## config.mk

```make
export PLATFORM = ihp-sg13g2
export DESIGN_NAME = ntt_iter_flat
export DESIGN_NICKNAME = d
export VERILOG_FILES = /design/src/rtl/ntt_iter_if.sv /design/src/rtl/ntt_iter.sv /design/src/flat_wrapper.sv
export SDC_FILE = /design/constraint.sdc
export NUM_CORES = 1
export LEC_CHECK = 0
export BUFFER_PORTS_ARGS = -buffer_cell sg13g2_buf_2
export CAP_MARGIN = 20
export CORE_UTILIZATION = 35
export CTS_BUF_LIST = sg13g2_buf_4 sg13g2_buf_8
export DETAILED_ROUTE_END_ITERATION = 8
export PLACE_DENSITY = 0.51
export SYNTH_ARGS = -nofsm -noshare
export SYNTH_HDL_FRONTEND = slang
export SYNTH_SLANG_ARGS = --single-unit
```

## constraint.sdc

```tcl
create_clock -name clk -period 14.7 [get_ports clk]
set_clock_uncertainty 0.15 [all_clocks]
set_input_delay 1.47 -clock clk [delete_from_list [all_inputs] [get_ports clk]]
set_output_delay 1.47 -clock clk [all_outputs]
set_load 0.1 [all_outputs]
```

## src/rtl/ntt_iter_if.sv

```systemverilog
// Streaming handshake bundle for the ntt_iter engine: coefficient input,
// result output and status. The engine takes the slave modport.
interface ntt_iter_if #(
    parameter int W = 8
);
    logic         in_valid;
    logic         in_ready;
    logic [W-1:0] in_data;
    logic         out_valid;
    logic         out_ready;
    logic [W-1:0] out_data;
    logic         busy;
    logic         done;

    modport slave (
        input  in_valid, in_data, out_ready,
        output in_ready, out_valid, out_data, busy, done
    );

    modport master (
        output in_valid, in_data, out_ready,
        input  in_ready, out_valid, out_data, busy, done
    );
endinterface

```

## src/rtl/ntt_iter.sv

```systemverilog
// Iterative radix-2 NTT over Z_Q: bit-reversed load, one butterfly per cycle,
// natural-order unload. Define NTT_ITER_INTT_EN to add the inverse transform (inv port).
module ntt_iter #(
    parameter int N         = 8,
    parameter int W         = 8,
    parameter int Q         = 17,
`ifdef NTT_ITER_INTT_EN
    parameter int OMEGA_INV = 9,
    parameter int N_INV     = 15,
`endif
    parameter int OMEGA     = 2
) (
    input  logic      clk,
    input  logic      rst,
`ifdef NTT_ITER_INTT_EN
    input  logic      inv,
`endif
    ntt_iter_if.slave bus
);
    localparam int LOGN = $clog2(N);
    localparam int TWB  = (LOGN > 1) ? LOGN - 1 : 1;
    localparam int TWN  = 1 << TWB;
    localparam logic [W-1:0]   QW  = W'(Q);
    localparam logic [W:0]     QW1 = (W+1)'(Q);
    localparam logic [2*W-1:0] Q2  = (2*W)'(Q);

    generate
        if (N < 2 || (N & (N - 1)) != 0) begin : g_err_n
            $error("ntt_iter: N must be a power of two >= 2");
        end
        if (Q >= (1 << W)) begin : g_err_q
            $error("ntt_iter: Q must be smaller than 2^W");
        end
    endgenerate

    function automatic logic [W-1:0] pow_mod(input int base, input int e);
        longint r;
        r = 1;
        for (int i = 0; i < e; i++) r = (r * longint'(base)) % longint'(Q);
        return W'(r);
    endfunction

    function automatic logic [LOGN-1:0] bitrev(input logic [LOGN-1:0] x);
        logic [LOGN-1:0] y;
        for (int i = 0; i < LOGN; i++) y[i] = x[LOGN-1-i];
        return y;
    endfunction

    typedef enum logic [1:0] {S_IDLE, S_LOAD, S_COMPUTE, S_UNLOAD} state_t;

    state_t          r_state, w_state_next;
    logic [W-1:0]    r_mem [N];
    logic [LOGN-1:0] r_cnt;
    logic [LOGN-1:0] r_bfly;
    logic [4:0]      r_stage;
    logic [LOGN-1:0] r_k;
    logic            r_in_ready;
    logic            r_out_valid;
    logic [W-1:0]    r_out_data;
    logic            r_inv;

    logic            w_in_fire, w_out_fire, w_last_in, w_last_bfly, w_last_out;
    logic [LOGN-1:0] w_mask, w_j, w_lo, w_hi, w_rd_addr;
    logic [TWB-1:0]  w_tw_idx;
    logic [W-1:0]    w_t, w_u, w_v, w_tv, w_sum_r, w_dif_r, w_rd, w_out_val;
    logic [2*W-1:0]  w_prod;
    logic [W:0]      w_sum, w_dif;
    logic [W-1:0]    w_tw_fwd [TWN];
    logic [W-1:0]    w_tw_inv [TWN];

    // Twiddle tables are pure constants: OMEGA^i mod Q for i < N/2
    genvar gi;
    generate
        for (gi = 0; gi < TWN; gi++) begin : g_tw
            localparam logic [W-1:0] TW_F = pow_mod(OMEGA, gi);
`ifdef NTT_ITER_INTT_EN
            localparam logic [W-1:0] TW_I = pow_mod(OMEGA_INV, gi);
`else
            localparam logic [W-1:0] TW_I = TW_F;
`endif
            assign w_tw_fwd[gi] = TW_F;
            assign w_tw_inv[gi] = TW_I;
        end
    endgenerate

    assign w_in_fire   = bus.in_valid & r_in_ready;
    assign w_out_fire  = r_out_valid & bus.out_ready;
    assign w_last_in   = (r_cnt == LOGN'(N - 1));
    assign w_last_bfly = (r_bfly == LOGN'(N / 2 - 1)) && (r_stage == 5'(LOGN - 1));
    assign w_last_out  = w_out_fire && (r_k == LOGN'(N - 1));

    assign bus.in_ready  = r_in_ready;
    assign bus.out_valid = r_out_valid;
    assign bus.out_data  = r_out_data;
    assign bus.busy      = (r_state != S_IDLE);
    assign bus.done      = w_last_out;

    always_ff @(posedge clk or posedge rst) begin
        if (rst) r_state <= S_IDLE;
        else     r_state <= w_state_next;
    end

    always_comb begin
        w_state_next = r_state;
        case (r_state)
            S_IDLE:    if (w_in_fire) w_state_next = S_LOAD;
            S_LOAD:    if (w_in_fire && w_last_in) w_state_next = S_COMPUTE;
            S_COMPUTE: if (w_last_bfly) w_state_next = S_UNLOAD;
            S_UNLOAD:  if (w_last_out) w_state_next = S_IDLE;
            default:   w_state_next = S_IDLE;
        endcase
    end

    // Butterfly b of stage s: group base = (b >> s) << (s+1), offset j = b mod 2^s
    always_comb begin
        w_mask   = (LOGN'(1) << r_stage) - LOGN'(1);
        w_j      = r_bfly & w_mask;
        w_lo     = ((r_bfly >> r_stage) << (r_stage + 5'd1)) | w_j;
        w_hi     = w_lo | (LOGN'(1) << r_stage);
        w_tw_idx = TWB'(w_j << (5'(LOGN - 1) - r_stage));
        w_t      = r_inv ? w_tw_inv[w_tw_idx] : w_tw_fwd[w_tw_idx];
        w_u      = r_mem[w_lo];
        w_v      = r_mem[w_hi];
        w_prod   = {{W{1'b0}}, w_t} * {{W{1'b0}}, w_v};
        w_tv     = W'(w_prod % Q2);
        w_sum    = {1'b0, w_u} + {1'b0, w_tv};
        w_dif    = {1'b0, w_u} + QW1 - {1'b0, w_tv};
        w_sum_r  = (w_sum >= QW1) ? W'(w_sum - QW1) : W'(w_sum);
        w_dif_r  = (w_dif >= QW1) ? W'(w_dif - QW1) : W'(w_dif);
    end

    // First UNLOAD cycle fetches M[0]; each transfer then prefetches M[k+1]
    assign w_rd_addr = r_out_valid ? (r_k + LOGN'(1)) : '0;
    assign w_rd      = r_mem[w_rd_addr];

`ifdef NTT_ITER_INTT_EN
    localparam logic [2*W-1:0] NINV_W = (2*W)'(N_INV);
    logic [2*W-1:0] w_scaled;
    assign w_scaled  = ({{W{1'b0}}, w_rd} * NINV_W) % Q2;
    assign w_out_val = r_inv ? W'(w_scaled) : w_rd;
`else
    assign w_out_val = w_rd;
`endif

    always_ff @(posedge clk) begin
        if (w_in_fire) r_mem[bitrev(r_cnt)] <= W'(bus.in_data % QW);
        if (r_state == S_COMPUTE) begin
            r_mem[w_lo] <= w_sum_r;
            r_mem[w_hi] <= w_dif_r;
        end
    end

    always_ff @(posedge clk or posedge rst) begin
        if (rst) begin
            r_cnt       <= '0;
            r_bfly      <= '0;
            r_stage     <= '0;
            r_k         <= '0;
            r_in_ready  <= 1'b0;
            r_out_valid <= 1'b0;
            r_out_data  <= '0;
            r_inv       <= 1'b0;
        end else begin
            r_in_ready <= (w_state_next == S_IDLE) || (w_state_next == S_LOAD);
            if (w_in_fire) r_cnt <= w_last_in ? '0 : r_cnt + LOGN'(1);
`ifdef NTT_ITER_INTT_EN
            if (w_in_fire && r_state == S_IDLE) r_inv <= inv;
`endif
            if (r_state == S_COMPUTE) begin
                if (r_bfly == LOGN'(N / 2 - 1)) begin
                    r_bfly  <= '0;
                    r_stage <= (r_stage == 5'(LOGN - 1)) ? 5'd0 : r_stage + 5'd1;
                end else begin
                    r_bfly <= r_bfly + LOGN'(1);
                end
            end
            if (r_state == S_UNLOAD) begin
                if (!r_out_valid) begin
                    r_out_valid <= 1'b1;
                    r_out_data  <= w_out_val;
                    r_k         <= '0;
                end else if (w_out_fire) begin
                    if (r_k == LOGN'(N - 1)) begin
                        r_out_valid <= 1'b0;
                        r_k         <= '0;
                    end else begin
                        r_k        <= r_k + LOGN'(1);
                        r_out_data <= w_out_val;
                    end
                end
            end
        end
    end
endmodule

```

## src/flat_wrapper.sv

```systemverilog
// flat-port wrapper written by rule: the top's interface ports become plain ports
module ntt_iter_flat 
#(
    parameter int N         = 8,
    parameter int W         = 8,
    parameter int Q         = 17,

    parameter int OMEGA     = 2
)
  (clk, rst, bus_in_valid, bus_in_data, bus_out_ready, bus_in_ready, bus_out_valid, bus_out_data, bus_busy, bus_done);
  ntt_iter_if #(.W(W)) bus_i ();
  input  logic clk;
  input  logic rst;
  input wire logic [$bits(bus_i.in_valid)-1:0] bus_in_valid;
  input wire logic [$bits(bus_i.in_data)-1:0] bus_in_data;
  input wire logic [$bits(bus_i.out_ready)-1:0] bus_out_ready;
  output wire logic [$bits(bus_i.in_ready)-1:0] bus_in_ready;
  output wire logic [$bits(bus_i.out_valid)-1:0] bus_out_valid;
  output wire logic [$bits(bus_i.out_data)-1:0] bus_out_data;
  output wire logic [$bits(bus_i.busy)-1:0] bus_busy;
  output wire logic [$bits(bus_i.done)-1:0] bus_done;
  assign bus_i.in_valid = bus_in_valid;
  assign bus_i.in_data = bus_in_data;
  assign bus_i.out_ready = bus_out_ready;
  assign bus_in_ready = bus_i.in_ready;
  assign bus_out_valid = bus_i.out_valid;
  assign bus_out_data = bus_i.out_data;
  assign bus_busy = bus_i.busy;
  assign bus_done = bus_i.done;
  ntt_iter #(.N(N), .W(W), .Q(Q), .OMEGA(OMEGA)) u_core (.clk(clk), .rst(rst), .bus(bus_i));
endmodule
```

## ihp-sg13g2_excerpts/config.mk

```make
# Excerpt of ihp-sg13g2/config.mk
# A value set with ?= is a default, which the design's own settings replace.
export DONT_USE_CELLS += \
sg13g2_lgcp_1 \
sg13g2_sighold \
sg13g2_slgcp_1 \
sg13g2_dfrbp_2
export IO_PLACER_V ?= Metal2
export IO_PLACER_H ?= Metal3
export MIN_ROUTING_LAYER    ?= Metal2
export MAX_ROUTING_LAYER    ?= Metal5
```

## ihp-sg13g2_excerpts/tech.lef

```lef
# Excerpt of ihp-sg13g2/lef/sg13g2_tech.lef
LAYER Metal1
  TYPE ROUTING ;
  DIRECTION HORIZONTAL ;
  PITCH 0.42 ;
  WIDTH 0.16 ;
END Metal1
LAYER Metal2
  TYPE ROUTING ;
  DIRECTION VERTICAL ;
  PITCH 0.48 ;
  WIDTH 0.20 ;
END Metal2
LAYER Metal3
  TYPE ROUTING ;
  DIRECTION HORIZONTAL ;
  PITCH 0.42 ;
  WIDTH 0.20 ;
END Metal3
LAYER Metal4
  TYPE ROUTING ;
  DIRECTION VERTICAL ;
  PITCH 0.48 ;
  WIDTH 0.20 ;
END Metal4
LAYER Metal5
  TYPE ROUTING ;
  DIRECTION HORIZONTAL ;
  PITCH 0.42 ;
  WIDTH 0.20 ;
END Metal5
# Excerpt of ihp-sg13g2/lef/sg13g2_stdcell.lef
SITE CoreSite
  CLASS CORE ;
  SIZE 0.48 BY 3.78 ;
END CoreSite
```

## ihp-sg13g2_excerpts/setRC.tcl

```tcl
# Excerpt of ihp-sg13g2/setRC.tcl
# kohm/um and pF/um, for estimates until the routed wires are extracted.
set_layer_rc -layer Metal2 -resistance 2.53519E-03 -capacitance 1.69121E-04
set_layer_rc -layer Metal3 -resistance 1.54329E-03 -capacitance 1.82832E-04
set_layer_rc -layer Metal4 -resistance 6.31424E-04 -capacitance 1.66454E-04
set_layer_rc -layer Metal5 -resistance 6.84051E-04 -capacitance 8.57431E-05
set_wire_rc -signal -resistance 2.07259E-03 -capacitance 1.73072E-04
set_wire_rc -clock -resistance 2.48603E-03 -capacitance 1.44812E-04
```

## ihp-sg13g2_excerpts/cells.lib

```liberty
/* Excerpt of the cell library that the flow read, with its values unchanged. Cells: for some kinds
   of gate, the type with the most instances after synthesis (run 1). It also covers part of the
   worst setup path after synthesis (run 1). Some of that path's arcs have their delay table, with
   only the index points near the path's slews and loads. Where several tables fit an arc's edges,
   the slowest sets its delay; tables that set no delay on this path are left out. Further tables
   are examples, with their first few index points only. Other cells, attributes and tables are
   omitted. */
/* ihp-sg13g2/lib/sg13g2_stdcell_typ_1p20V_25C.lib */
library (sg13g2_stdcell_typ_1p20V_25C) {
  delay_model : table_lookup;
  capacitive_load_unit (1,pf);
  leakage_power_unit : "1pW";
  time_unit : "1ns";
  voltage_unit : "1V";
  input_threshold_pct_fall : 50;
  input_threshold_pct_rise : 50;
  nom_temperature : 25;
  nom_voltage : 1.2;
  output_threshold_pct_fall : 50;
  output_threshold_pct_rise : 50;
  slew_lower_threshold_pct_fall : 20;
  slew_lower_threshold_pct_rise : 20;
  slew_upper_threshold_pct_fall : 80;
  slew_upper_threshold_pct_rise : 80;
  operating_conditions (sg13g2_stdcell_typ_1p20V_25C) {
    process : 1;
    temperature : 25;
    voltage : 1.2;
  }
  power_lut_template (POWER_7x7ds1) {
    variable_1 : input_transition_time;
    variable_2 : total_output_net_capacitance;
  }
  lu_table_template (TIMING_DELAY_7x7ds1) {
    variable_1 : input_net_transition;
    variable_2 : total_output_net_capacitance;
  }
  cell (sg13g2_a21oi_2) {
    area : 14.5152;
    pin (Y) {
      direction : "output";
      function : "!((A1*A2)+B1)";
      timing () {
        related_pin : "B1";
        timing_sense : negative_unate;
        timing_type : combinational;
        when : "(A1 * !A2)";
        cell_rise (TIMING_DELAY_7x7ds1) {
          index_1 ("0.0186, 0.0966, 0.174");
          index_2 ("0.001, 0.0468, 0.078");
          values ( \
            "0.0401992, 0.177198, 0.267732", \
            "0.0660543, 0.212434, 0.303201", \
            "0.0811689, 0.246335, 0.338157" \
          );
        }
      }
    }
    pin (A1) {
      direction : "input";
      capacitance : 0.00581304;
    }
    pin (A2) {
      direction : "input";
      capacitance : 0.00608028;
    }
    pin (B1) {
      direction : "input";
      capacitance : 0.00564011;
    }
  }
  cell (sg13g2_buf_1) {
    area : 7.2576;
    cell_leakage_power : 110.317;
    pin (X) {
      direction : "output";
      function : "A";
    }
    pin (A) {
      direction : "input";
      capacitance : 0.00226339;
    }
  }
  cell (sg13g2_buf_4) {
    area : 14.5152;
    pin (X) {
      direction : "output";
      function : "A";
      timing () {
        related_pin : "A";
        timing_sense : positive_unate;
        timing_type : combinational;
        cell_fall (TIMING_DELAY_7x7ds1) {
          index_1 ("0.0186, 0.0966");
          index_2 ("0.001, 0.0936");
          values ( \
            "0.0624446, 0.126646", \
            "0.0998451, 0.165055" \
          );
        }
      }
    }
    pin (A) {
      direction : "input";
      capacitance : 0.00370215;
    }
  }
  cell (sg13g2_dfrbpq_1) {
    area : 48.9888;
    pin (Q) {
      direction : "output";
      function : "IQ";
      timing () {
        related_pin : "CLK";
        timing_sense : non_unate;
        timing_type : rising_edge;
        cell_fall (TIMING_DELAY_7x7ds1) {
          index_1 ("0.0186, 0.0966, 0.174");
          index_2 ("0.001, 0.0234");
          values ( \
            "0.154285, 0.209118", \
            "0.191894, 0.246853", \
            "0.217177, 0.272107" \
          );
        }
      }
    }
    pin (CLK) {
      direction : "input";
      capacitance : 0.00276968;
    }
    pin (D) {
      direction : "input";
      capacitance : 0.00141962;
    }
    pin (RESET_B) {
      direction : "input";
      capacitance : 0.00508666;
    }
    ff (IQ,IQN) {
      clear : "RESET_B'";
      clocked_on : "CLK";
      next_state : "D";
    }
  }
  cell (sg13g2_mux2_1) {
    area : 18.144;
    pin (X) {
      direction : "output";
      function : "(!S*A0)+(S*A1)";
      timing () {
        related_pin : "A1";
        timing_sense : positive_unate;
        timing_type : combinational;
        cell_rise (TIMING_DELAY_7x7ds1) {
          index_1 ("0.0186, 0.0966, 0.174");
          index_2 ("0.001, 0.0234");
          values ( \
            "0.0739772, 0.147182", \
            "0.10688, 0.181721", \
            "0.128941, 0.206308" \
          );
        }
      }
    }
    pin (A0) {
      direction : "input";
      capacitance : 0.00278055;
    }
    pin (A1) {
      direction : "input";
      capacitance : 0.00288461;
    }
    pin (S) {
      direction : "input";
      capacitance : 0.00505031;
    }
  }
  cell (sg13g2_nand2_1) {
    area : 7.2576;
    cell_leakage_power : 81.2456;
    pin (Y) {
      direction : "output";
      function : "!(A*B)";
    }
    pin (A) {
      direction : "input";
      capacitance : 0.00288593;
    }
    pin (B) {
      direction : "input";
      capacitance : 0.00297812;
    }
  }
  cell (sg13g2_nand3_1) {
    area : 9.072;
    pin (Y) {
      direction : "output";
      function : "!(A*B*C)";
      timing () {
        related_pin : "A";
        timing_sense : negative_unate;
        timing_type : combinational;
        cell_rise (TIMING_DELAY_7x7ds1) {
          index_1 ("0.0186, 0.0966, 0.174");
          index_2 ("0.001, 0.0234");
          values ( \
            "0.0256186, 0.0893872", \
            "0.0492942, 0.132368", \
            "0.0610425, 0.166523" \
          );
        }
      }
    }
    pin (A) {
      direction : "input";
      capacitance : 0.00287977;
    }
    pin (B) {
      direction : "input";
      capacitance : 0.00300949;
    }
    pin (C) {
      direction : "input";
      capacitance : 0.00297917;
    }
  }
  cell (sg13g2_nor4_2) {
    area : 21.7728;
    pin (Y) {
      direction : "output";
      function : "!(A+B+C+D)";
      timing () {
        related_pin : "A";
        timing_sense : negative_unate;
        timing_type : combinational;
        cell_rise (TIMING_DELAY_7x7ds1) {
          index_1 ("0.0186, 0.0966");
          index_2 ("0.001, 0.0468");
          values ( \
            "0.111204, 0.386114", \
            "0.13666, 0.41212" \
          );
        }
      }
    }
    pin (A) {
      direction : "input";
      capacitance : 0.00575888;
    }
    pin (B) {
      direction : "input";
      capacitance : 0.00571716;
    }
    pin (C) {
      direction : "input";
      capacitance : 0.00567206;
    }
    pin (D) {
      direction : "input";
      capacitance : 0.00553397;
    }
  }
  cell (sg13g2_o21ai_1) {
    area : 9.072;
    cell_leakage_power : 126.64;
    pin (Y) {
      direction : "output";
      function : "!((A1+A2)*B1)";
      internal_power () {
        related_pin : "B1";
        rise_power (POWER_7x7ds1) {
          index_1 ("0.0186, 0.0966, 0.174");
          index_2 ("0.001, 0.0234");
          values ( \
            "0.00172614, 0.00224959", \
            "0.00156982, 0.00200902", \
            "0.00172095, 0.00186158" \
          );
        }
      }
    }
    pin (A1) {
      direction : "input";
      capacitance : 0.00337155;
    }
    pin (A2) {
      direction : "input";
      capacitance : 0.0033406;
    }
    pin (B1) {
      direction : "input";
      capacitance : 0.00320963;
    }
  }
  cell (sg13g2_or3_1) {
    area : 12.7008;
    pin (X) {
      direction : "output";
      function : "(A+B+C)";
      timing () {
        related_pin : "C";
        timing_sense : positive_unate;
        timing_type : combinational;
        cell_fall (TIMING_DELAY_7x7ds1) {
          index_1 ("0.0186, 0.0966");
          index_2 ("0.001, 0.0234");
          values ( \
            "0.11264, 0.18736", \
            "0.141305, 0.216676" \
          );
        }
      }
    }
    pin (A) {
      direction : "input";
      capacitance : 0.00259423;
    }
    pin (B) {
      direction : "input";
      capacitance : 0.00252763;
    }
    pin (C) {
      direction : "input";
      capacitance : 0.00240308;
    }
  }
}
```

Use of the excerpt's cells after synthesis (run 1)
- instances and area (cell type ; count ; area of all instances (um2)):
    buf_1 ; 160 ; 1161.2
    nand2_1 ; 160 ; 1161.2
    o21ai_1 ; 154 ; 1397.1
    dfrbpq_1 ; 90 ; 4409.0
    nand3_1 ; 68 ; 616.9
    mux2_1 ; 63 ; 1143.1
    buf_4 ; 35 ; 508.0
    or3_1 ; 12 ; 152.4
    a21oi_2 ; 8 ; 116.1
    nor4_2 ; 3 ; 65.3
    other types (29) ; 882 ; 9783.2
    all cells ; 1635 ; 20513.5

Worst setup path after synthesis (run 1), arc by arc
No wires, ideal clock.
- kind: flip-flop to flip-flop
- launch clock arrival: 0.0000 ns
- arc by arc (cell type ; pins ; transitions ; slew at the input (ns) ; output load (pF) ; cell delay (ns) ; output arrival (ns)):
    dfrbpq_1 ; CLK to Q ; rise to fall ; 0.0000 ; 0.0084 ; 0.1635 ; 0.1635
    buf_8 ; A to X ; fall to fall ; 0.0358 ; 0.0350 ; 0.0832 ; 0.2467
    nor4_2 ; A to Y ; fall to rise ; 0.0291 ; 0.0087 ; 0.1609 ; 0.4076
    buf_8 ; A to X ; rise to rise ; 0.1358 ; 0.0354 ; 0.1200 ; 0.5276
    mux2_2 ; S to X ; rise to fall ; 0.0361 ; 0.0084 ; 0.1802 ; 0.7078
    buf_8 ; A to X ; fall to fall ; 0.0451 ; 0.0185 ; 0.0819 ; 0.7897
    a21oi_2 ; B1 to Y ; fall to rise ; 0.0234 ; 0.0039 ; 0.0504 ; 0.8401
    buf_4 ; A to X ; rise to rise ; 0.0430 ; 0.0202 ; 0.0997 ; 0.9398
    a22oi_1 ; A1 to Y ; rise to fall ; 0.0383 ; 0.0084 ; 0.0849 ; 1.0247
    nand3_1 ; A to Y ; fall to rise ; 0.0786 ; 0.0039 ; 0.0539 ; 1.0786
    buf_4 ; A to X ; rise to rise ; 0.0421 ; 0.0243 ; 0.1025 ; 1.1811
    a22oi_1 ; B2 to Y ; rise to fall ; 0.0421 ; 0.0026 ; 0.0492 ; 1.2303
    [... 20 more ...] ; - ; - ; - ; - ; - ; -
    mux2_1 ; S to X ; rise to fall ; 0.0291 ; 0.0081 ; 0.1640 ; 3.6122
    a21o_1 ; A2 to X ; fall to fall ; 0.0500 ; 0.0059 ; 0.1274 ; 3.7396
    a221oi_1 ; B1 to Y ; fall to rise ; 0.0362 ; 0.0117 ; 0.1976 ; 3.9372
    nor2_2 ; B to Y ; rise to fall ; 0.2142 ; 0.0169 ; 0.1019 ; 4.0391
    o21ai_1 ; A2 to Y ; fall to rise ; 0.0716 ; 0.0039 ; 0.0992 ; 4.1383
    buf_4 ; A to X ; rise to rise ; 0.0818 ; 0.0210 ; 0.1212 ; 4.2595
    a21oi_1 ; A2 to Y ; rise to fall ; 0.0404 ; 0.0052 ; 0.0698 ; 4.3292
    or3_1 ; C to X ; fall to fall ; 0.0560 ; 0.0050 ; 0.1400 ; 4.4692
    xor2_1 ; B to X ; fall to fall ; 0.0406 ; 0.0036 ; 0.0968 ; 4.5660
    buf_4 ; A to X ; fall to fall ; 0.0485 ; 0.0215 ; 0.0911 ; 4.6570
    a221oi_1 ; B1 to Y ; fall to rise ; 0.0322 ; 0.0029 ; 0.1174 ; 4.7744
    mux2_1 ; A1 to X ; rise to rise ; 0.1086 ; 0.0014 ; 0.1117 ; 4.8861
- data arrival time: 4.8861 ns
- data required time: 14.4311 ns
- slack: 9.5450 ns

==> impl_summary.log, run 1 <==
[metrics] type of origin of the critical path: flip-flop
[metrics] violated checks: fanout limit
[metrics] share of cells above drive strength 1: 4.17%
[metrics] per-instance average area after synthesis: 12.5 um2
[metrics] x dimension of the die: 277 um
[metrics] total routing usage reported by global routing: 8.95%
[metrics] Avg Vias per Cell: 7.31
[metrics] initial drt markers: 927
[metrics] # Max-Cap Violations: 0
[metrics] Worst path slowest cell: nor4_1
[metrics] vias: 11600
[metrics] number of buffer cells added on primary ports: 23
[metrics] wire length of the first global-routing pass: 80.0 mm
[metrics] Resize count post-CTS: 0
[metrics] worst min path class: reg2reg
[metrics] largest net degree at the start of global routing: 17
[metrics] min Tclk post-route: 7.59 ns
[metrics] clock tree buffer depth: 2
[metrics] final weighted congestion in routability-driven placement: 0.526
[metrics] number of clock sinks: 90
[metrics] flip-flop and latch count after synthesis: 90
[metrics] antenna violations before repair: 0
[metrics] HPWL reported at the end of detailed placement: 43.1 mm
[metrics] critical path required time: 14.66 ns
[metrics] post-route setup TNS: 0 ns
[metrics] most common cell type on the critical path: buf_1
[metrics] RSZ-0062 raised after global routing: false
[metrics] Mapped Cells: 1635
[metrics] TritonCTS clock tree: done
[metrics] IO Pins: 24
[metrics] upper clock frequency limit: 132 MHz
[metrics] yosys warns: 1
[metrics] cts hold-fix bufs: 0
[metrics] number of iterations in the first detailed-routing pass: 5
[metrics] unique cell type count in the Yosys netlist: 39
[metrics] vertical die dimension: 277 um
[metrics] synthesized cell area: 20500 um2
[metrics] number of global-route vias before repair: 11300
[metrics] max incr delay on CP: 0.61 ns
[metrics] clock root cell: buf_8
[metrics] leftover overflow at the end of global routing: 0
[metrics] number of max-fanout violations in the final report: 1
[metrics] filler instances: 3868
[metrics] routed wirelength normalized by instance count: 33.4 um
[metrics] status: complete, but fails checks
[metrics] Final nets: 1592
[metrics] total detailed-routing wirelength: 52.9 mm
[metrics] final antenna-violating net count: 0
[metrics] Tapcell Cnt: 0
[metrics] # H-tree levels: 4
[metrics] Final setup viols: 0
[metrics] count of buffers added by post-CTS timing repair for setup: 0
[metrics] sequential element share of the synthesized area: 21.5%
[metrics] number of antenna cells inserted: 0
[metrics] standard-cell rows: 63
[metrics] die outline area: 76800 um2
[metrics] clock latency reported for the late side of the worst-skew pair: 0.23 ns
[metrics] effective utilization at floorplan: 35.7%
[metrics] kind of critical path: reg2reg
[metrics] area of the core: 57500 um2
[metrics] portion of the clock cycle consumed by the worst path in the final layout: 51.6%
[metrics] CTS buffer count: 17
[metrics] Worst Tran Pin Value: 0.872 ns
[metrics] peak fanout along the critical path: 8
[metrics] worst slew margin relative to its limit: 65.2%
[metrics] layout overhead on the synthesized area: -2.83%
[metrics] count of pins over their slew limit: 0
[metrics] number of failing hold endpoints at the final stage: 0
[metrics] arrival time of data at the critical path endpoint: 7.55 ns
[metrics] CTS clk-pin slew, worst paths: 0.03 ns
[metrics] element type at the critical path end: flip-flop
[metrics] DRC viols: 0
==> Yosys cell counts <==
library cell    n  area share [%]
dfrbpq_1       90              21
buf_1         160             5.7
mux2_2          1           0.097
nor4_1         21             1.1
or3_1          12            0.74
or2_1          14            0.62
nor2_2          4            0.21
xnor2_1        22             1.6
inv_1          51             1.4
and2_1         45             2.0
nor3_2          6            0.48
mux2_1         63             5.6
nor2b_1        26             1.1
and3_1         24             1.5
a21o_1         53             3.3
and4_1          7            0.50
buf_4          35             2.5
nand2_1       160             5.7
nor4_2          3            0.32
or4_1           7            0.50
nor2b_2         1           0.062
buf_2          56             2.5
nor3_1         42             1.9
a21oi_2         8            0.57
nand2b_1       40             1.8
inv_2           1           0.035
buf_8          10             1.1
o21ai_1       154             6.8
nor2_1        112             4.0
xor2_1         11            0.78
nand3_1        68             3.0
a21oi_1       146             6.5
nand2_2         2            0.11
nand3b_1       12            0.74
a22oi_1        50             2.6
mux4_1         30             5.6
tiehi           1           0.035
a221oi_1       62             4.4
nand4_1        25             1.3
==> metal layers <==
| metal | global-route usage, % | vias up | wire length [um] |
|---|---|---|---|
| Metal1 | - | 5654 | - |
| Metal3 | 15.4 | 346 | 25400 |
| Metal4 | 0.0954 | 7 | 2260 |
| Metal5 | 0 | - | 18 |
| Metal2 | 20.8 | 5565 | 25200 |
==> state kept, by name (all words and copies together), names as in the netlist <==
register,cells
u_core.bus.in_ready,1
u_core.r_k,3
u_core.r_stage,5
u_core.r_bfly,3
u_core.bus.out_valid,1
u_core.bus.out_data,8
u_core.r_state,2
u_core.r_mem,64
u_core.r_cnt,3
==> cells by family (layout without fill, tap and decap cells) <==
group           count (synthesis)  in the layout  share of synthesized area, %
compound gates                473            473                          24.1
mux                            94             94                          11.2
simple gates                  631            631                          27.6
other cells                     1             64                        0.0354
xor+xnor                       33             33                          2.34
buf+inv                       313            199                          13.2
flops                          90             90                          21.5
==> critical path: cells and delay by family, from the launching register on <==
kind,cells,cell delay [ns]
mux,1,0.23
compound gates,12,2.73
simple gates,10,2.61
flops,1,0.20
xor+xnor,2,0.71
buf+inv,4,0.82
==> through the flow <==
| stage | area (um2) | util [%] | setup WS (ns) | hold slack, ns | cells |
|---|---|---|---|---|---|
| finish | 19900 | 34.7 | 7.11 | 0.153 | 1584 |
| global route | 19900 | 34.7 | 6.50 | 0.167 | 1584 |
| CTS | 19900 | 34.7 | 7.14 | 0.159 | 1584 |
| detailed placement | 19500 | 33.9 | 7.19 | 0.149 | 1561 |
| global placement | 19500 | 33.9 | 7.25 | 0.141 | 1561 |
| floorplan | 21000 | - | 9.55 | 0.139 | 1698 |
==> final timing paths <==
check / from / end / slack [ns] / depth (start not counted)
worst max-delay path: u_core.r_stage[1] / u_core.r_mem[5][2] / 7.11 / 29
worst min-delay path: u_core.bus.out_data[0] / u_core.bus.out_data[0] / 0.15 / 2
worst max register to register: u_core.r_stage[1] / u_core.r_mem[5][2] / 7.11 / 29
worst min register to register: u_core.bus.out_data[0] / u_core.bus.out_data[0] / 0.15 / 2
max in group asynchronous: rst / u_core.bus.out_data[7] / 12.42 / 4
min in group asynchronous: rst / u_core.r_stage[3] / 1.43 / 2
==> cell type report <==
class | count | area (um2) | share of cell area [%]
Clock buffer | 17 | 401 | 2.01
Clock inverter | 6 | 32.7 | 0.164
Inverter | 52 | 285 | 1.43
Multi-Input combinational cell | 1231 | 13400 | 67.2
Sequential cell | 90 | 4410 | 22.1
Tie cell | 64 | 464 | 2.33
Timing Repair Buffer | 124 | 942 | 4.72
==> cell usage in the layout (no fill, tap or decap), types with 42 or more instances in the layout <==
master / Yosys / layout
a21oi_1: 146 / 146
dfrbpq_1: 90 / 90
mux2_1: 63 / 63
inv_1: 51 / 57
nor2_1: 112 / 112
a221oi_1: 62 / 62
nor3_1: 42 / 42
tiehi: 1 / 64
a21o_1: 53 / 53
nand2_1: 160 / 160
buf_1: 160 / 101
and2_1: 45 / 45
nand3_1: 68 / 68
o21ai_1: 154 / 154
a22oi_1: 50 / 50
Power of run 1 is not shown: default switching activity piles up to over one toggle a cycle in this logic, so the estimate is an artifact.
==> inputs of run 2 (changes only) <==
clock period = 7.7 ns   (was 14.7 ns; I/O delays follow)
==> run 2 against run 1 <==
  * The run still ends with fanout limit unresolved
  * Register-to-register slack got worse by 6.5 ns
  * Worst setup slack lost 6.5 ns
  * Non-clock buffer count rose by 20
  * Critical path depth up 2
  * Maximum frequency is 7.2% higher
  * Hold slack better by 0.0035 ns
  * Sequential share of layout area fell by 0.21 points
  * Flip-flop and latch count did not move
  * Final cell count grew 1.3%
  * Design area up 0.96%
  * Global-route usage is 0.098 points higher
  * Critical endpoint is now u_core.r_mem[3][3]
==> impl_summary.log, run 2 (synthesis results as in run 1) <==
[metrics] area of the core: 57500 um2 (unchanged)
[metrics] number of iterations in the first detailed-routing pass: 5 (unchanged)
[metrics] Avg Vias per Cell: 7.30 (-0.10%)
[metrics] largest net degree at the start of global routing: 17 (unchanged)
[metrics] number of failing hold endpoints at the final stage: 0 (unchanged)
[metrics] share of cells above drive strength 1: 4.61% (+0.45 points)
[metrics] status: complete, but fails checks
[metrics] arrival time of data at the critical path endpoint: 7.04 ns (-0.51 ns)
[metrics] most used cells in the layout excluding fill and tap cells: nand2_1 (160), o21ai_1 (154), a21oi_1 (144)
[metrics] # Max-Cap Violations: 0 (unchanged)
[metrics] critical path required time: 7.66 ns (-7.00 ns)
[metrics] effective utilization at floorplan: 35.7% (unchanged)
[metrics] layout overhead on the synthesized area: -1.90%
[metrics] RR Startpoint: u_core.r_stage[2]
[metrics] standard-cell rows: 63 (unchanged)
[metrics] max incr delay on CP: 0.49 ns (-0.12 ns)
[metrics] Worst path slowest cell: a221oi_1
[metrics] crit path buf inv count: 4 (unchanged)
[metrics] total routing usage reported by global routing: 9.05% (+0.098 points)
[metrics] Final nets: 1612 (+1.3%)
[metrics] type of origin of the critical path: flip-flop
[metrics] number of global-route vias before repair: 11400 (+0.38%)
[metrics] initial drt markers: 739 (-20%)
[metrics] peak fanout along the critical path: 8 (unchanged)
[metrics] footprint of the multi-input gates: 13400 um2 (+0.16%)
[metrics] CTS buffer count: 17 (unchanged)
[metrics] kind of critical path: reg2reg
[metrics] upper clock frequency limit: 141 MHz (+7.2%)
[metrics] CTS clk-pin slew, worst paths: 0.03 ns (about the same)
[metrics] filler instances: 3866 (-0.052%)
[metrics] register ranked first by flip-flop count: u_core.r_mem
[metrics] HPWL reported at the end of detailed placement: 43.4 mm (+0.78%)
[metrics] vertical die dimension: 277 um (unchanged)
[metrics] clock latency reported for the late side of the worst-skew pair: 0.24 ns (about the same)
[metrics] clock root cell: buf_8
[metrics] antenna violations before repair: 0 (unchanged)
[metrics] final weighted congestion in routability-driven placement: 0.526 (unchanged)
[metrics] post-route setup TNS: 0 ns (unchanged)
[metrics] TritonCTS clock tree: done
[metrics] clock tree buffer depth: 2 (unchanged)
[metrics] Setup crit start: u_core.r_stage[2]
[metrics] worst min path class: reg2reg
[metrics] Metal2 Wirelength: 25.7 mm (+2.0%)
[metrics] Tapcell Cnt: 0 (unchanged)
[metrics] number of buffer cells added on primary ports: 23 (unchanged)
[metrics] count of pins over their slew limit: 0 (unchanged)
[metrics] total detailed-routing wirelength: 53.3 mm (+0.85%)
[metrics] number of max-fanout violations in the final report: 1 (unchanged)
[metrics] # H-tree levels: 4 (unchanged)
[metrics] RSZ-0062 raised after global routing: false
[metrics] portion of the clock cycle consumed by the worst path in the final layout: 92.0% (+40 points)
[metrics] routed wirelength normalized by instance count: 33.2 um (-0.41%)
[metrics] vias: 11700 (+1.2%)
[metrics] number of antenna cells inserted: 0 (unchanged)
[metrics] final antenna-violating net count: 0 (unchanged)
[metrics] Final setup viols: 0 (unchanged)
[metrics] IO Pins: 24 (unchanged)
[metrics] Worst Tran Pin Value: 0.905 ns (+0.0333 ns)
[metrics] most common cell type on the critical path: a221oi_1
[metrics] min Tclk post-route: 7.08 ns (-0.508 ns)
[metrics] element type at the critical path end: flip-flop
[metrics] Metal4 routed wirelength: 2.23 mm (-1.4%)
[metrics] worst slew margin relative to its limit: 63.9% (-1.3 points)
[metrics] leftover overflow at the end of global routing: 0 (unchanged)
[metrics] number of clock sinks: 90 (unchanged)
[metrics] hold path start: u_core.bus.out_data[2]
[metrics] routed length on Metal3: 25.3 mm (-0.27%)
[metrics] number of flip-flops under the largest register name: 64 (unchanged)
[metrics] x dimension of the die: 277 um (unchanged)
[metrics] die outline area: 76800 um2 (unchanged)
[metrics] Sequential Area: 4410 um2 (unchanged)
[metrics] most common cell after layout, fill and taps aside: nand2_1
[metrics] family with the most delay on the worst path: compound AO/OA/AOI/OAI gates
[metrics] violated checks: fanout limit
[metrics] DRC viols: 0 (unchanged)
[metrics] wire length of the first global-routing pass: 81.1 mm (+1.4%)
-- run 2: changes by cell type in the layout (fill, tap and decap cells not counted) --
cell / previous run / this run
a21oi_1: 146 / 144
nor4_2: 3 / 4
buf_1: 101 / 116
buf_2: 23 / 27
nor4_1: 21 / 20
a21oi_2: 8 / 10
buf_8: 17 / 18
-- run 2: layer usage --
layer / vias up / part of all wire, % / global-route usage, %
Metal5: - / 0.11 / 0
Metal4: 12 / 4.2 / 0.101
Metal3: 368 / 48 / 15.4
Metal2: 5621 / 48 / 21.3
Metal1: 5705 / - / -
-- run 2: worst paths after layout --
check                                    endpoint  slack [ns]  cells after the start
min                        u_core.bus.out_data[2]        0.16                      2
min reg2reg                u_core.bus.out_data[2]        0.16                      2
max in group asynchronous  u_core.bus.out_data[4]        6.13                      4
min in group asynchronous       u_core.r_state[0]        0.67                      2
max reg2reg                    u_core.r_mem[3][3]        0.62                     31
max                            u_core.r_mem[3][3]        0.62                     31
-- run 2: worst register-to-register path: cells and delay by family, from the launching register on --
| kind | cells | stage delay [ns] |
|---|---|---|
| buf+inv | 4 | 0.77 |
| simple gates | 11 | 2.25 |
| flops | 1 | 0.24 |
| mux | 1 | 0.16 |
| compound gates | 14 | 3.02 |
| xor+xnor | 1 | 0.35 |
-- run 2: layout make-up --
class | count | area share (%)
clock buffer | 17 | 1.99
inverter | 52 | 1.42
tie | 64 | 2.31
sequential | 90 | 21.9
timing repair buffer | 144 | 5.52
clock inverter | 6 | 0.162
multi-input combinational | 1231 | 66.7
-- run 2: metrics by stage --
stage                     utilization (%)  hold slack, ns  std cells  worst slack (ns)  cell area (um2)
final                                35.0           0.157       1604             0.618            20100
after global routing                 35.0           0.172       1604            0.0167            20100
after CTS                            34.8           0.158       1596             0.309            20000
after detailed placement             34.1           0.147       1573             0.331            19600
after global placement               34.1           0.141       1573             0.593            19600
after floorplan                         -           0.139       1698              2.55            21000
-- run 2: repair_timing --
item | in CTS | in global routing
hold buffers | 0 | 0
setup buffers | 0 | 8
resized for setup | 0 | 3
endpoints found under the setup margin | 0 | 64
Power of run 2 is left out for the same reason.
==> inputs of run 3 (changes only) <==
--- a/config.mk
+++ b/config.mk
@@ -12,2 +12,3 @@
 export DETAILED_ROUTE_END_ITERATION = 8
+export GPL_TIMING_DRIVEN = 0
 export PLACE_DENSITY = 0.51
==> constraint.sdc (replaced) <==
create_clock -name clk -period 7.7 [get_ports clk]
set_clock_uncertainty 0.15 [all_clocks]
set_input_delay 1.54 -clock clk [delete_from_list [all_inputs] [get_ports clk]]
set_output_delay 1.54 -clock clk [all_outputs]
set_load 0.1 [all_outputs]
==> run 3 against run 2 <==
  * The flow still finishes with violations (fanout limit)
  * First-iteration DRC count is 34% higher
  * Flip-flop and latch count is the same
  * Via count is 7.6% higher
  * Hold slack got worse by 0.0047 ns
  * Non-clock buffer count up 219
  * Maximum frequency down 0.82%
  * Die area unchanged
==> impl_summary.log, run 3 (synthesis results as in run 1) <==
[metrics] status: complete, but fails checks
[metrics] violated checks: fanout limit
[metrics] utilization after layout: 38.6% (+3.6 points)
[metrics] post-route setup TNS: 0 ns (unchanged)
[metrics] number of antenna cells inserted: 0 (unchanged)
[metrics] Setup crit start: u_core.r_stage[2]
[metrics] WP depth: 47 (+52%)
[metrics] r2r setup slk: 0.56 ns (-0.06 ns)
[metrics] Final nets: 1831 (+14%)
[metrics] DP Area: 21700 um2 (+11%)
[metrics] count of pins over their slew limit: 0 (unchanged)
[metrics] vertical die dimension: 277 um (unchanged)
[metrics] layout overhead on the synthesized area: 8.09%
[metrics] max incr delay on CP: 0.28 ns (-0.21 ns)
[metrics] type of origin of the critical path: flip-flop
[metrics] Metal3 Usage GRT: 17.0% (+1.6 points)
[metrics] Final setup viols: 0 (unchanged)
[metrics] critical path required time: 7.66 ns (about the same)
[metrics] cts hold-fix bufs: 0 (unchanged)
[metrics] wire length of the first global-routing pass: 89.8 mm (+11%)
[metrics] total routing usage reported by global routing: 10.2% (+1.2 points)
[metrics] peak fanout along the critical path: 8 (unchanged)
[metrics] minimum setup slack after placement: 0.688 ns (+0.357 ns)
[metrics] x dimension of the die: 277 um (unchanged)
[metrics] antenna violations before repair: 0 (unchanged)
[metrics] IO Pins: 24 (unchanged)
[metrics] Metal4 Usage GRT: 0.258% (+0.16 points)
[metrics] Critical R2R Capture: u_core.r_mem[0][3]
[metrics] number of global-route vias before repair: 12300 (+8.3%)
[metrics] standard-cell rows: 63 (unchanged)
[metrics] largest net degree at the start of global routing: 17 (unchanged)
[metrics] Worst path slowest cell: a22oi_1
[metrics] area of the core: 57500 um2 (unchanged)
[metrics] # H-tree levels: 4 (unchanged)
[metrics] most used cells in the layout excluding fill and tap cells: buf_1 (246), nand2_1 (160), o21ai_1 (154)
[metrics] total detailed-routing wirelength: 60.0 mm (+12%)
[metrics] summed area of non-filler cells in the final layout: 22200 um2 (+10%)
[metrics] layer with the highest usage: Metal2
[metrics] number of flip-flops under the largest register name: 64 (unchanged)
[metrics] endpoint of the most critical setup path: u_core.r_mem[0][3]
[metrics] RSZ-0062 raised after global routing: false
[metrics] Avg Vias per Cell: 6.91 (-5.3%)
[metrics] Setup WS post-layout: 0.559 ns (-0.0589 ns)
[metrics] min Tclk post-route: 7.14 ns (+0.0589 ns)
[metrics] TritonCTS clock tree: done
[metrics] share of cells above drive strength 1: 8.78% (+4.2 points)
[metrics] initial drt markers: 988 (+34%)
[metrics] effective utilization at floorplan: 35.7% (unchanged)
[metrics] vias: 12600 (+7.6%)
[metrics] routed wirelength normalized by instance count: 32.9 um (-1.0%)
[metrics] HPWL reported at the end of detailed placement: 48.6 mm (+12%)
[metrics] family with the most delay on the worst path: buffers and inverters
[metrics] worst reg-to-reg path cell count: 47 (+52%)
[metrics] Worst Tran Pin Value: 0.483 ns (-0.422 ns)
[metrics] CTS clk-pin slew, worst paths: 0.03 ns (about the same)
[metrics] leftover overflow at the end of global routing: 0 (unchanged)
[metrics] number of iterations in the first detailed-routing pass: 5 (unchanged)
[metrics] Metal2 track demand over resource in global routing: 24.2% (+2.9 points)
[metrics] # Max-Cap Violations: 0 (unchanged)
[metrics] upper clock frequency limit: 140 MHz (-0.82%)
[metrics] die outline area: 76800 um2 (unchanged)
[metrics] most common cell type on the critical path: buf_1
[metrics] clock tree buffer depth: 2 (unchanged)
[metrics] worst min path class: reg2reg
[metrics] element type at the critical path end: flip-flop
[metrics] DRC viols: 0 (unchanged)
[metrics] portion of the clock cycle consumed by the worst path in the final layout: 92.7% (+0.76 points)
[metrics] clock root cell: buf_8
[metrics] RR Startpoint: u_core.r_stage[2]
[metrics] most common cell after layout, fill and taps aside: buf_1
[metrics] worst slew margin relative to its limit: 80.7% (+17 points)
[metrics] kind of critical path: reg2reg
[metrics] final weighted congestion in routability-driven placement: 0.499 (-5.2%)
[metrics] arrival time of data at the critical path endpoint: 7.10 ns (+0.06 ns)
[metrics] Tapcell Cnt: 0 (unchanged)
[metrics] number of buffer cells added on primary ports: 16 (-30%)
[metrics] clock latency reported for the late side of the worst-skew pair: 0.25 ns (about the same)
[metrics] Resize count post-CTS: 0 (unchanged)
[metrics] crit path buf inv count: 20 (+16)
[metrics] number of clock sinks: 90 (unchanged)
[metrics] register ranked first by flip-flop count: u_core.r_mem
[metrics] number of failing hold endpoints at the final stage: 0 (unchanged)
[metrics] CTS buffer count: 17 (unchanged)
[metrics] number of max-fanout violations in the final report: 1 (unchanged)
[metrics] final antenna-violating net count: 0 (unchanged)
[metrics] count of buffers added by post-CTS timing repair for setup: 0 (unchanged)
==> run 3: changes by cell type in the layout (fill, tap and decap cells not counted), sizes merged <==
| cell | previous run | this run |
|---|---|---|
| buf | 161 | 380 |
==> run 3: per-layer routing <==
metal / part of all wire [%] / wire length, um
Metal3: 47 / 27900
Metal4: 5.7 / 3400
Metal2: 47 / 28300
Metal5: 0.62 / 370
==> run 3: cell type report <==
class | count | area, um2
sequential | 90 | 4410
buffer | 261 | 2410
multi-input combinational | 1231 | 13400
clock buffer | 17 | 401
tie | 64 | 464
clock inverter | 6 | 32.7
fill | 3855 | 35300
inverter | 52 | 285
timing repair buffer | 102 | 769
==> run 3: worst reg2reg max path: cells and delay by family, from the launching register on <==
family	cells	stage delay (ns)
XOR/XNOR	2	0.41
AND/OR/NAND/NOR	13	2.01
flip-flops	1	0.17
buffers and inverters	20	2.54
AO/OA/AOI/OAI	12	1.74
==> run 3: worst min-delay path by stage <==
| stage | start | to | slack [ns] | cells after the start |
|---|---|---|---|---|
| global route | u_core.bus.out_data[7] | u_core.bus.out_data[7] | 0.17 | 2 |
| detailed placement | u_core.bus.out_data[5] | u_core.bus.out_data[5] | 0.15 | 2 |
| CTS | u_core.bus.out_data[5] | u_core.bus.out_data[5] | 0.16 | 2 |
| floorplan | u_core.r_mem[0][1] | u_core.r_mem[0][1] | 0.14 | 2 |
| finish | u_core.bus.out_data[5] | u_core.bus.out_data[5] | 0.15 | 2 |
| global placement | u_core.bus.out_data[2] | u_core.bus.out_data[2] | 0.14 | 2 |
==> run 3: through the flow <==
stage          cells  hold WS [ns]
3_3_place_gp    1714         0.143
5_1_grt         1823         0.171
4_1_cts         1823         0.155
6_report        1823         0.152
3_5_place_dp    1800         0.146
2_1_floorplan   1698         0.139
Power of run 3 is left out for the same reason.
